==> config.mk <==
export PLATFORM = ihp-sg13g2
export DESIGN_NAME = uart_loop_tester
export DESIGN_NICKNAME = d
export VERILOG_FILES = /design/src/rtl/uart_loop_tester.sv
export SDC_FILE = /design/constraint.sdc
export NUM_CORES = 1
export LEC_CHECK = 0
export ABC_AREA = 1
export BUFFER_PORTS_ARGS = -buffer_cell sg13g2_buf_2
export CAP_MARGIN = 20
export CORE_ASPECT_RATIO = 0.6
export CORE_MARGIN = 20
export CORE_UTILIZATION = 40
export CTS_CLUSTER_DIAMETER = 200
export DETAILED_ROUTE_END_ITERATION = 8
export GPL_ROUTABILITY_DRIVEN = 0
export HOLD_SLACK_MARGIN = 0.06
export PLACE_DENSITY_LB_ADDON = 0.3
export SYNTH_ARGS = -nofsm -noshare
export SYNTH_HDL_FRONTEND = slang
export SYNTH_SLANG_ARGS = --single-unit
==> constraint.sdc <==
create_clock -name clk -period 2.4 [get_ports clk]
set_input_delay 0.24 -clock clk [delete_from_list [all_inputs] [get_ports clk]]
set_output_delay 0.24 -clock clk [all_outputs]
set_load 0.05 [all_outputs]
==> src/rtl/uart_loop_tester.sv <==
// UART loopback tester: sends an incrementing byte stream and counts echo mismatches and timeouts.
// Define LOOP_TESTER_STOP_ON_ERR_EN to end a run at the first mismatch or timeout.
module uart_loop_tester #(
   parameter int unsigned NUM_BYTES      = 256,
   parameter int unsigned TIMEOUT_CYCLES = 600_000,
   parameter logic [7:0]  SEED           = 8'h00
) (
   input  logic        clk,
   input  logic        reset,
   input  logic        start,
   output logic [7:0]  tx_data,
   output logic        uart_wr,
   input  logic        tx_busy,
   input  logic [7:0]  rx_data,
   input  logic        rx_valid,
   output logic        uart_rd,
   output logic        running,
   output logic        done,
   output logic        pass,
   output logic [15:0] err_count,
   output logic [15:0] timeout_count
);

   localparam int unsigned TW = (TIMEOUT_CYCLES > 1) ? $clog2(TIMEOUT_CYCLES) : 1;

`ifdef LOOP_TESTER_STOP_ON_ERR_EN
   localparam bit STOP_ON_ERR = 1'b1;
`else
   localparam bit STOP_ON_ERR = 1'b0;
`endif

   typedef enum logic [1:0] {
      IDLE,
      SEND,
      WAIT_ECHO,
      DONE
   } state_t;

   state_t          state_q, state_d;
   logic [15:0]     idx_q, idx_d;
   logic [7:0]      exp_q, exp_d;
   logic [15:0]     err_q, err_d;
   logic [15:0]     tmo_q, tmo_d;
   logic [TW-1:0]   wait_q, wait_d;
   logic [7:0]      tx_data_q, tx_data_d;
   logic            wr_q, wr_d;
   logic            rd_q, rd_d;
   logic            rd_block_q, rd_block_d;

   logic            echo_ok;
   logic            advance;
   logic            fail;

   // rx_valid may still reflect the byte just read while the strobe is out and for one cycle after
   assign echo_ok = rx_valid && !rd_q && !rd_block_q;

   always_comb begin
      state_d    = state_q;
      idx_d      = idx_q;
      exp_d      = exp_q;
      err_d      = err_q;
      tmo_d      = tmo_q;
      wait_d     = wait_q;
      tx_data_d  = tx_data_q;
      wr_d       = 1'b0;
      rd_d       = 1'b0;
      rd_block_d = rd_q;
      advance    = 1'b0;
      fail       = 1'b0;

      case (state_q)
         IDLE, DONE: begin
            if (echo_ok) begin
               rd_d = 1'b1;
            end
            if (start) begin
               state_d = SEND;
               idx_d   = '0;
               exp_d   = SEED;
               err_d   = '0;
               tmo_d   = '0;
            end
         end
         SEND: begin
            if (!tx_busy) begin
               tx_data_d = exp_q;
               wr_d      = 1'b1;
               wait_d    = '0;
               state_d   = WAIT_ECHO;
            end
         end
         WAIT_ECHO: begin
            if (echo_ok) begin
               rd_d    = 1'b1;
               advance = 1'b1;
               if (rx_data != exp_q) begin
                  fail = 1'b1;
                  if (err_q != '1) begin
                     err_d = err_q + 16'd1;
                  end
               end
            end else if (wait_q == TW'(TIMEOUT_CYCLES - 1)) begin
               advance = 1'b1;
               fail    = 1'b1;
               if (tmo_q != '1) begin
                  tmo_d = tmo_q + 16'd1;
               end
            end else begin
               wait_d = wait_q + 1'b1;
            end
         end
         default: begin
            state_d = IDLE;
         end
      endcase

      if (advance) begin
         exp_d = exp_q + 8'd1;
         idx_d = idx_q + 16'd1;
         if (({1'b0, idx_q} + 17'd1) == 17'(NUM_BYTES)) begin
            state_d = DONE;
         end else begin
            state_d = SEND;
         end
         if (STOP_ON_ERR && fail) begin
            state_d = DONE;
         end
      end
   end

   always_ff @(posedge clk) begin
      if (reset) begin
         state_q    <= IDLE;
         idx_q      <= '0;
         exp_q      <= '0;
         err_q      <= '0;
         tmo_q      <= '0;
         wait_q     <= '0;
         tx_data_q  <= '0;
         wr_q       <= 1'b0;
         rd_q       <= 1'b0;
         rd_block_q <= 1'b0;
      end else begin
         state_q    <= state_d;
         idx_q      <= idx_d;
         exp_q      <= exp_d;
         err_q      <= err_d;
         tmo_q      <= tmo_d;
         wait_q     <= wait_d;
         tx_data_q  <= tx_data_d;
         wr_q       <= wr_d;
         rd_q       <= rd_d;
         rd_block_q <= rd_block_d;
      end
   end

   assign tx_data       = tx_data_q;
   assign uart_wr       = wr_q;
   assign uart_rd       = rd_q;
   assign running       = (state_q == SEND) || (state_q == WAIT_ECHO);
   assign done          = (state_q == DONE);
   assign pass          = (state_q == DONE) && (err_q == '0) && (tmo_q == '0);
   assign err_count     = err_q;
   assign timeout_count = tmo_q;

endmodule

==> results of run 1 <==
==> power by group <==
part	switching (W)	total [W]	internal [W]
logic	0.000361	0.000517	0.000157
registers	0.0000405	0.00214	0.00210
clock network	0.000472	0.00148	0.00100
==> Yosys cell counts (5+ instances only) <==
master	n	area share [%]
a21oi_1	35	3.4
a221oi_1	10	1.6
a22oi_1	5	0.59
and2_1	10	0.99
buf_1	19	1.5
dfrbpq_1	89	47
inv_1	93	5.5
nand2_1	138	11
nand2_2	13	1.5
nand2b_1	8	0.79
nand3_1	48	4.7
nand4_1	11	1.3
nor2_1	83	6.5
nor2_2	6	0.71
nor2b_1	14	1.4
nor2b_2	5	0.69
nor3_1	26	2.6
nor3_2	9	1.6
nor4_1	5	0.59
o21ai_1	18	1.8
xnor2_1	9	1.4
xor2_1	6	0.95
==> worst max-delay path, cell delays in order (launching register included) <==
cell,delay [ps]
dfrbpq_1,210
nand2_2,100
nor3_2,90
nand4_1,240
nor3_2,140
nand4_1,230
nor3_2,170
nand3_1,100
nand2_1,130
nand2_1,230
buf_1,180
nand2_1,50
nand2_1,50
nor2_1,50
==> sequential cells by signal, summed over array words and instances (netlist names) <==
register,flops
idx_q,16
timeout_count,16
rd_block_q,1
uart_rd,1
exp_q,8
tx_data,8
uart_wr,1
state_q,2
err_count,16
wait_q,20
==> layout make-up <==
class                   instances  share of cell area, %
clock buffers                  17                   6.72
multi-input cells             462                   36.7
inverters                      94                   4.60
tie cells                      89                   5.79
flip-flops and latches         89                   39.1
repair buffers                 89                   6.75
clock inverters                 7                  0.342
==> logic make-up (layout without fill, tap and decap cells) <==
logic type / count (synthesis) / count (layout)
and+or+nand+nor: 378 / 378
other: 1 / 89
AOI/OAI and AO/OA: 69 / 69
xor gates and xnor gates: 15 / 15
buffers and inverters: 119 / 207
DFF: 89 / 89
==> final timing paths <==
path | endpoint | cells after the start
setup / recovery | err_count[2] | 13
hold / removal | uart_rd | 3
setup reg to reg | err_count[2] | 13
hold reg to reg | rd_block_q | 2
==> per-layer routing <==
metal / GRT usage, % / vias to the layer above / wire [um]
Metal2: 13.6 / 1875 / 8050
Metal3: 11.0 / 58 / 7830
Metal5: 0 / - / 18
Metal4: 0 / 4 / 288
Metal1: - / 2464 / -
==> through the flow <==
| stage | util (%) | setup WS [ps] | total power (W) |
|---|---|---|---|
| final | 50.3 | 306 | 0.00413 |
| after global routing | 50.3 | 36.7 | 0.00429 |
| after CTS | 50.3 | 274 | 0.00417 |
| after detailed placement | 46.8 | 291 | 0.00267 |
| after global placement | 46.8 | 426 | 0.00268 |
| after floorplan | - | 587 | 0.00253 |
==> flow_summary.yaml, run 1 <==
timing:
  tightest_slew_ps: 305
  rsz0062_at_grt: "no"
  drv_fanout: 1
  finalCritPeriodShare_pct: 87.2
  max_freq_ghz: 0.478
  setup_viol: 0
  min_period_ps: 2090
  whs_ps: 135
  slew_headroom_pct: 87.9
  hold_viol: 0
  tns_ps: 0
  skew_ps: 6.27
  finalMaxSlewViolations: 0
yosys:
  ys.warnings.count: 1
  ys_types: 30
  synth_xor_area_share_pct: 2.37
  synth_ff_type: "dfrbpq_1"
  synth_cells: 671
  syn_avg_cell_area_um2: 13.7
  synth_area_mm2: 0.00921
  yosys.area_share.simple_pct: 34.6
  synth-seq-area-share_pct: 47.4
  synth_comb_area_leader: "simple AND/OR/NAND/NOR gates"
  synth_compound_area_share_pct: 7.53
  ys_seq_elements: 89
  muxShareOfSynthArea_pct: 0
finish:
  final_cell_mix: "nand2_1, inv_1, dfrbpq_1, tiehi, nor2_1"
  fin_area_mm2: 0.0112
  seq_area_mm2: 0.00436
  final_common_cell: "nand2_1"
  layout.nets: 855
  multi_input_area_mm2: 0.00409
  post_layout_nonfiller_instances: 847
  drive_gt1_share_pct: 13.0
  fill_cells: 1296
  num_antenna_cells: 0
  syn_to_final_growth_pct: 21.1
floorplanning:
  dieWidth_um: 236
  die_h_um: 158
  io_pins: 58
  die-area_mm2: 0.0372
  start_util_pct: 41.6
  core_area_mm2: 0.0222
  tap_cells: 0
  floorplan.rows: 30
run_status:
  violations: "max-fanout violations"
  outcome: "complete, but fails checks"
global_routing:
  antenna_found_initial: 0
  grt_pass1_wl_um: 26600
  overflow: 0
  globalRouteTotalUtil_pct: 6.10
  grt_max_degree: 17
  grt_pass1_vias: 4572
critical_path:
  critical_path_class: "flip-flop to flip-flop"
  rrSetupSlack_ps: 310
  cp_data_required_time_ps: 2570
  start_kind: "flip-flop"
  critPathArrivalTime_ps: 2260
  r2r_start: "err_count[1]"
  worstPathMaxFanout: 8
  end_kind: "flip-flop"
  critPathLaunch: "err_count[1]"
clock_tree:
  cts_resized: 0
  cts.sinks: 89
  clockBufferDepth: 2
  clkTransAtPathRegs_ps: 30
  numCtsBuffers: 17
  h-tree-depth: 4
  cts_tree: "built"
  cts-hold-fix-buffers: 0
  clk-insertion-delay-late_ps: 290
  cts_setup_buffers: 0
  cts_root_buffer: "buf_8"
run:
  maxCapViolations: 0
min_path:
  hold_path.startpoint: "rx_valid"
  hold_class: "input pin to flip-flop"
drt:
  vias: 4401
  routedWlPerCell_um: 19.1
  avgViaCountPerCell: 5.20
  first_pass_iters: 4
  drt_iter0_drc: 133
  drc: 0
  routed_wl_um: 16200
  ant_nets: 0
placement:
  placed_area_mm2: 0.0104
  port_buffers: 57
  dp_hpwl_um: 12700
  placed_cells: 823
power_and_ir_drop:
  p_per_area_mw_per_mm2: 371
  ir_drop_uv: 11200
  p_leak_nw: 738
No activity file was read; power rests on OpenSTA's default activity.
==> run 2, diff against run 1 <==
- CORE_UTILIZATION: 40 -> 45
- clock period: 2.4 -> 2.46 ns (I/O delays scaled with it)
==> flow_summary.yaml, run 2 (synthesis results as in run 1) <==
placement:
  port_buffers: 57
  placed_area_mm2: 0.0104
  dp_hpwl_um: 13200
finish:
  largest_reg_flops: 20
  final_common_cell: "nand2_1"
  num_antenna_cells: 0
  max_flop_register: "wait_q"
  drive_gt1_share_pct: 12.8
  fin_area_mm2: 0.0111
  final_cell_mix: "nand2_1, inv_1, dfrbpq_1, tiehi, nor2_1"
  layout.nets: 854
  fin_util_pct: 57.1
  fill_cells: 1100
  syn_to_final_growth_pct: 21.0
power_and_ir_drop:
  internal-power_w: 0.00318
  p_seq_share_pct: 51.9
  p_clk_share_pct: 35.6
  p_leak_nw: 572
  ir_drop_uv: 6560
  power.switching_w: 0.000842
  total_power_w: 0.00402
  switching_share_pct: 20.9
  combPwrFrac_pct: 12.5
  p_per_area_mw_per_mm2: 361
floorplanning:
  die_h_um: 151
  tap_cells: 0
  dieWidth_um: 225
  die-area_mm2: 0.0339
  start_util_pct: 47.2
  io_pins: 58
  floorplan.rows: 28
  core_area_mm2: 0.0195
global_routing:
  grt_pass1_vias: 4508
  overflow: 0
  grt_max_degree: 17
  grt_pass1_wl_um: 26700
  antenna_found_initial: 0
  globalRouteTotalUtil_pct: 6.66
timing:
  tns_ps: 0
  finalMaxSlewViolations: 0
  slew_headroom_pct: 87.1
  rsz0062_at_grt: "no"
  max_freq_ghz: 0.465
  whs_ps: 127
  setup_viol: 0
  tightest_slew_ps: 323
  min_period_ps: 2150
  skew_ps: 6.84
  drv_fanout: 1
  finalCritPeriodShare_pct: 87.3
  hold_viol: 0
run:
  maxCapViolations: 0
min_path:
  hold_class: "input pin to flip-flop"
clock_tree:
  clk-insertion-delay-late_ps: 300
  numCtsBuffers: 17
  cts-hold-fix-buffers: 0
  h-tree-depth: 4
  cts_setup_buffers: 0
  clockBufferDepth: 2
  cts.sinks: 89
  cts_tree: "built"
  clkTransAtPathRegs_ps: 30
  cts_resized: 0
  cts_root_buffer: "buf_8"
drt:
  ant_nets: 0
  drc: 0
  first_pass_iters: 4
  routed_wl_um: 16500
  routedWlPerCell_um: 19.5
  vias: 4522
  drt_iter0_drc: 235
  avgViaCountPerCell: 5.35
critical_path:
  critPathArrivalTime_ps: 2310
  worstPathMaxFanout: 8
  critical_path_class: "flip-flop to flip-flop"
  cp_data_required_time_ps: 2620
  start_kind: "flip-flop"
  end_kind: "flip-flop"
run_status:
  violations: "max-fanout violations"
  outcome: "complete, but fails checks"
## run 2: cell types whose count changed in the layout (fill, tap and decap cells not counted)
cell / change
buf_1: +1
buf_2: -2
## run 2: metrics by stage
step	cells	worst slack (ps)
after global routing	846	104
after CTS	846	345
after detailed placement	822	384
final	846	312
after global placement	822	524
after floorplan	759	647
## run 2: cell type report
cell class / instances / area [um^2] / share of cell area (%)
sequential: 89 / 4360 / 39.1
multi-input combinational: 462 / 4090 / 36.7
clock buffer: 17 / 749 / 6.73
tie: 89 / 646 / 5.80
timing repair buffer: 88 / 742 / 6.66
inverter: 94 / 513 / 4.61
clock inverter: 7 / 38.1 / 0.342
## run 2: worst max-delay path, stage by stage, from the launching register on
cell	delay, ps
dfrbpq_1	220
nand2_2	100
nor3_2	100
nand4_1	240
nor3_2	130
nand4_1	240
nor3_2	180
nand3_1	110
nand2_1	140
nand2_1	190
buf_1	180
nand2_1	60
nand2_1	50
nor2_1	80
## run 2: routing by layer
metal,track usage (%),up-vias,wire [um]
Metal1,-,2465,-
Metal4,0.0813,0,429
Metal3,10.9,86,7330
Metal2,16.4,1971,8780
Metal5,0,-,0
## run 2: power groups by stage
stage / Clock [W] / Combinational, W / Sequential (W)
floorplan: 0 / 0.000288 / 0.00218
global placement: 0 / 0.000498 / 0.00210
detailed placement: 0 / 0.000503 / 0.00211
CTS: 0.00146 / 0.000505 / 0.00209
global route: 0.00151 / 0.000555 / 0.00209
finish: 0.00143 / 0.000503 / 0.00209
## run 2: path summary, 6_finish.rpt
path	from	endpoint	slack (ps)	cells after the start
max	err_count[1]	err_count[1]	310	13
min	reset	wait_q[0]	130	2
max reg2reg	err_count[1]	err_count[1]	310	13
min reg2reg	uart_rd	rd_block_q	290	2
==> run 3, diff against run 2 <==
- BUFFER_PORTS_ARGS: -buffer_cell sg13g2_buf_2 -> unset
- CORE_UTILIZATION: 45 -> 40
- DONT_BUFFER_PORTS: unset -> 1
==> flow_summary.yaml, run 3 (synthesis results as in run 1) <==
run_status:
  outcome: "complete, but fails checks"
  violations: "max-fanout violations"
timing:
  finalMaxSlewViolations: 0
  max_freq_ghz: 0.476
  tns_ps: 0
  min_period_ps: 2100
  slew_headroom_pct: 86.5
  whs_ps: 72.8
  rsz0062_at_grt: "no"
  skew_ps: 6.56
  tightest_slew_ps: 339
  drv_fanout: 1
  setup_viol: 0
  hold_viol: 0
  finalCritPeriodShare_pct: 85.4
power_and_ir_drop:
  power.switching_w: 0.000845
  p_leak_nw: 758
  p_per_area_mw_per_mm2: 372
  ir_drop_uv: 6850
  internal-power_w: 0.00315
  switching_share_pct: 21.1
  total_power_w: 0.00400
  p_clk_share_pct: 36.0
  p_seq_share_pct: 53.7
  combPwrFrac_pct: 10.3
global_routing:
  grt_pass1_wl_um: 26400
  grt_pass1_vias: 4378
  antenna_found_initial: 0
  grt_max_degree: 32
  overflow: 0
  globalRouteTotalUtil_pct: 6.07
floorplanning:
  die_h_um: 158
  core_area_mm2: 0.0222
  start_util_pct: 41.6
  io_pins: 58
  tap_cells: 0
  floorplan.rows: 30
  die-area_mm2: 0.0372
  dieWidth_um: 236
critical_path:
  crit_chain: "nand2_2, nor3_2, nand4_1, nor3_2, nand4_1, nor3_2, nand3_1, nand2_2, nand2_2, buf_1, nand2_1, nor2b_2"
  critPathArrivalTime_ps: 2270
  crit_family: "simple AND/OR/NAND/NOR gates"
  crit_slowest_cell: "dfrbpq_1"
  path_buf_inv: 1
  r2r_start: "timeout_count[1]"
  worstPathMaxFanout: 8
  cpPeakStageDelay_ps: 350
  rrSetupSlack_ps: 360
  critical_path_class: "flip-flop to flip-flop"
  reg2regPathDepth: 12
  start_kind: "flip-flop"
  cp_data_required_time_ps: 2630
  r2r_end: "timeout_count[8]"
  end_kind: "flip-flop"
min_path:
  hold_class: "input pin to flip-flop"
  hold_path.startpoint: "reset"
  hold_path_end: "state_q[1]"
  min_path_cells: 2
drt:
  wl_metal4_um: 326
  first_pass_iters: 4
  drt_iter0_drc: 143
  routed_wl_um: 16700
  wl_metal2_um: 8960
  drc: 0
  avgViaCountPerCell: 5.53
  wl_metal3_um: 7420
  ant_nets: 0
  vias: 4433
  routedWlPerCell_um: 20.8
  dr.max_layer_used: "Metal5"
finish:
  final_common_cell: "nand2_1"
  num_antenna_cells: 0
  largest_reg_flops: 20
  layout.nets: 810
  syn_to_final_growth_pct: 16.6
  max_flop_register: "wait_q"
  drive_gt1_share_pct: 6.36
  final_cell_mix: "nand2_1, inv_1, dfrbpq_1, tiehi, nor2_1"
  fin_area_mm2: 0.0107
clock_tree:
  clk-insertion-delay-late_ps: 290
  cts_root_buffer: "buf_8"
  clockBufferDepth: 2
  cts_tree: "built"
  cts_resized: 0
  clkTransAtPathRegs_ps: 30
  numCtsBuffers: 17
  h-tree-depth: 4
  cts.sinks: 89
  cts_setup_buffers: 0
placement:
  port_buffers: 0
  dp_hpwl_um: 12900
  placed_area_mm2: 0.00988
run:
  maxCapViolations: 0
## run 3: changes by cell type in the layout (fill, tap and decap cells not counted)
cell | previous run | this run
dlygate4sd3_1 | 0 | 2
buf_2 | 57 | 0
buf_1 | 31 | 42
## run 3: how the worst max path moves through the flow
| stage | depth (start not counted) | from | slack [ps] | endpoint |
|---|---|---|---|---|
| 2_1_floorplan | 13 | timeout_count[1] | 650 | timeout_count[5] |
| 3_3_place_gp | 12 | timeout_count[2] | 490 | timeout_count[8] |
| 3_5_place_dp | 13 | timeout_count[1] | 400 | timeout_count[7] |
| 4_1_cts | 6 | err_count[12] | 390 | pass |
| 5_1_grt | 13 | err_count[1] | 170 | err_count[0] |
| 6_report | 12 | timeout_count[1] | 360 | timeout_count[8] |
## run 3: final cells by class
type,instances,area [um^2]
fillers,1313,11400
flip-flops and latches,89,4360
multi-input cells,462,4090
clock buffers,17,749
tie cells,89,646
inverters,94,513
repair buffers,44,337
clock inverters,7,38.1
## run 3: per-layer routing
metal / track usage [%] / vias up
Metal2: 14.7 / 1968
Metal5: 0 / -
Metal3: 10.1 / 82
Metal4: 0 / 2
Metal1: - / 2381
## run 3: power by group through the flow
stage / sequential [W] / combinational [W] / clock [W]
6_report: 0.00215 / 0.000413 / 0.00144
5_1_grt: 0.00215 / 0.000466 / 0.00151
4_1_cts: 0.00215 / 0.000406 / 0.00147
3_5_place_dp: 0.00217 / 0.000398 / 0
3_3_place_gp: 0.00217 / 0.000394 / 0
2_1_floorplan: 0.00218 / 0.000288 / 0
## run 3: through the flow
step	cells	worst slack, ps	utilization [%]
6_report	802	359	48.5
4_1_cts	796	386	48.2
3_3_place_gp	771	492	44.6
5_1_grt	802	174	48.5
3_5_place_dp	771	402	44.6
2_1_floorplan	759	647	-
## run 3: repair_timing
action                                  CTS  global route
endpoints found under the setup margin    0             0
hold buffers                              1             1
endpoints found under the hold margin    31             1
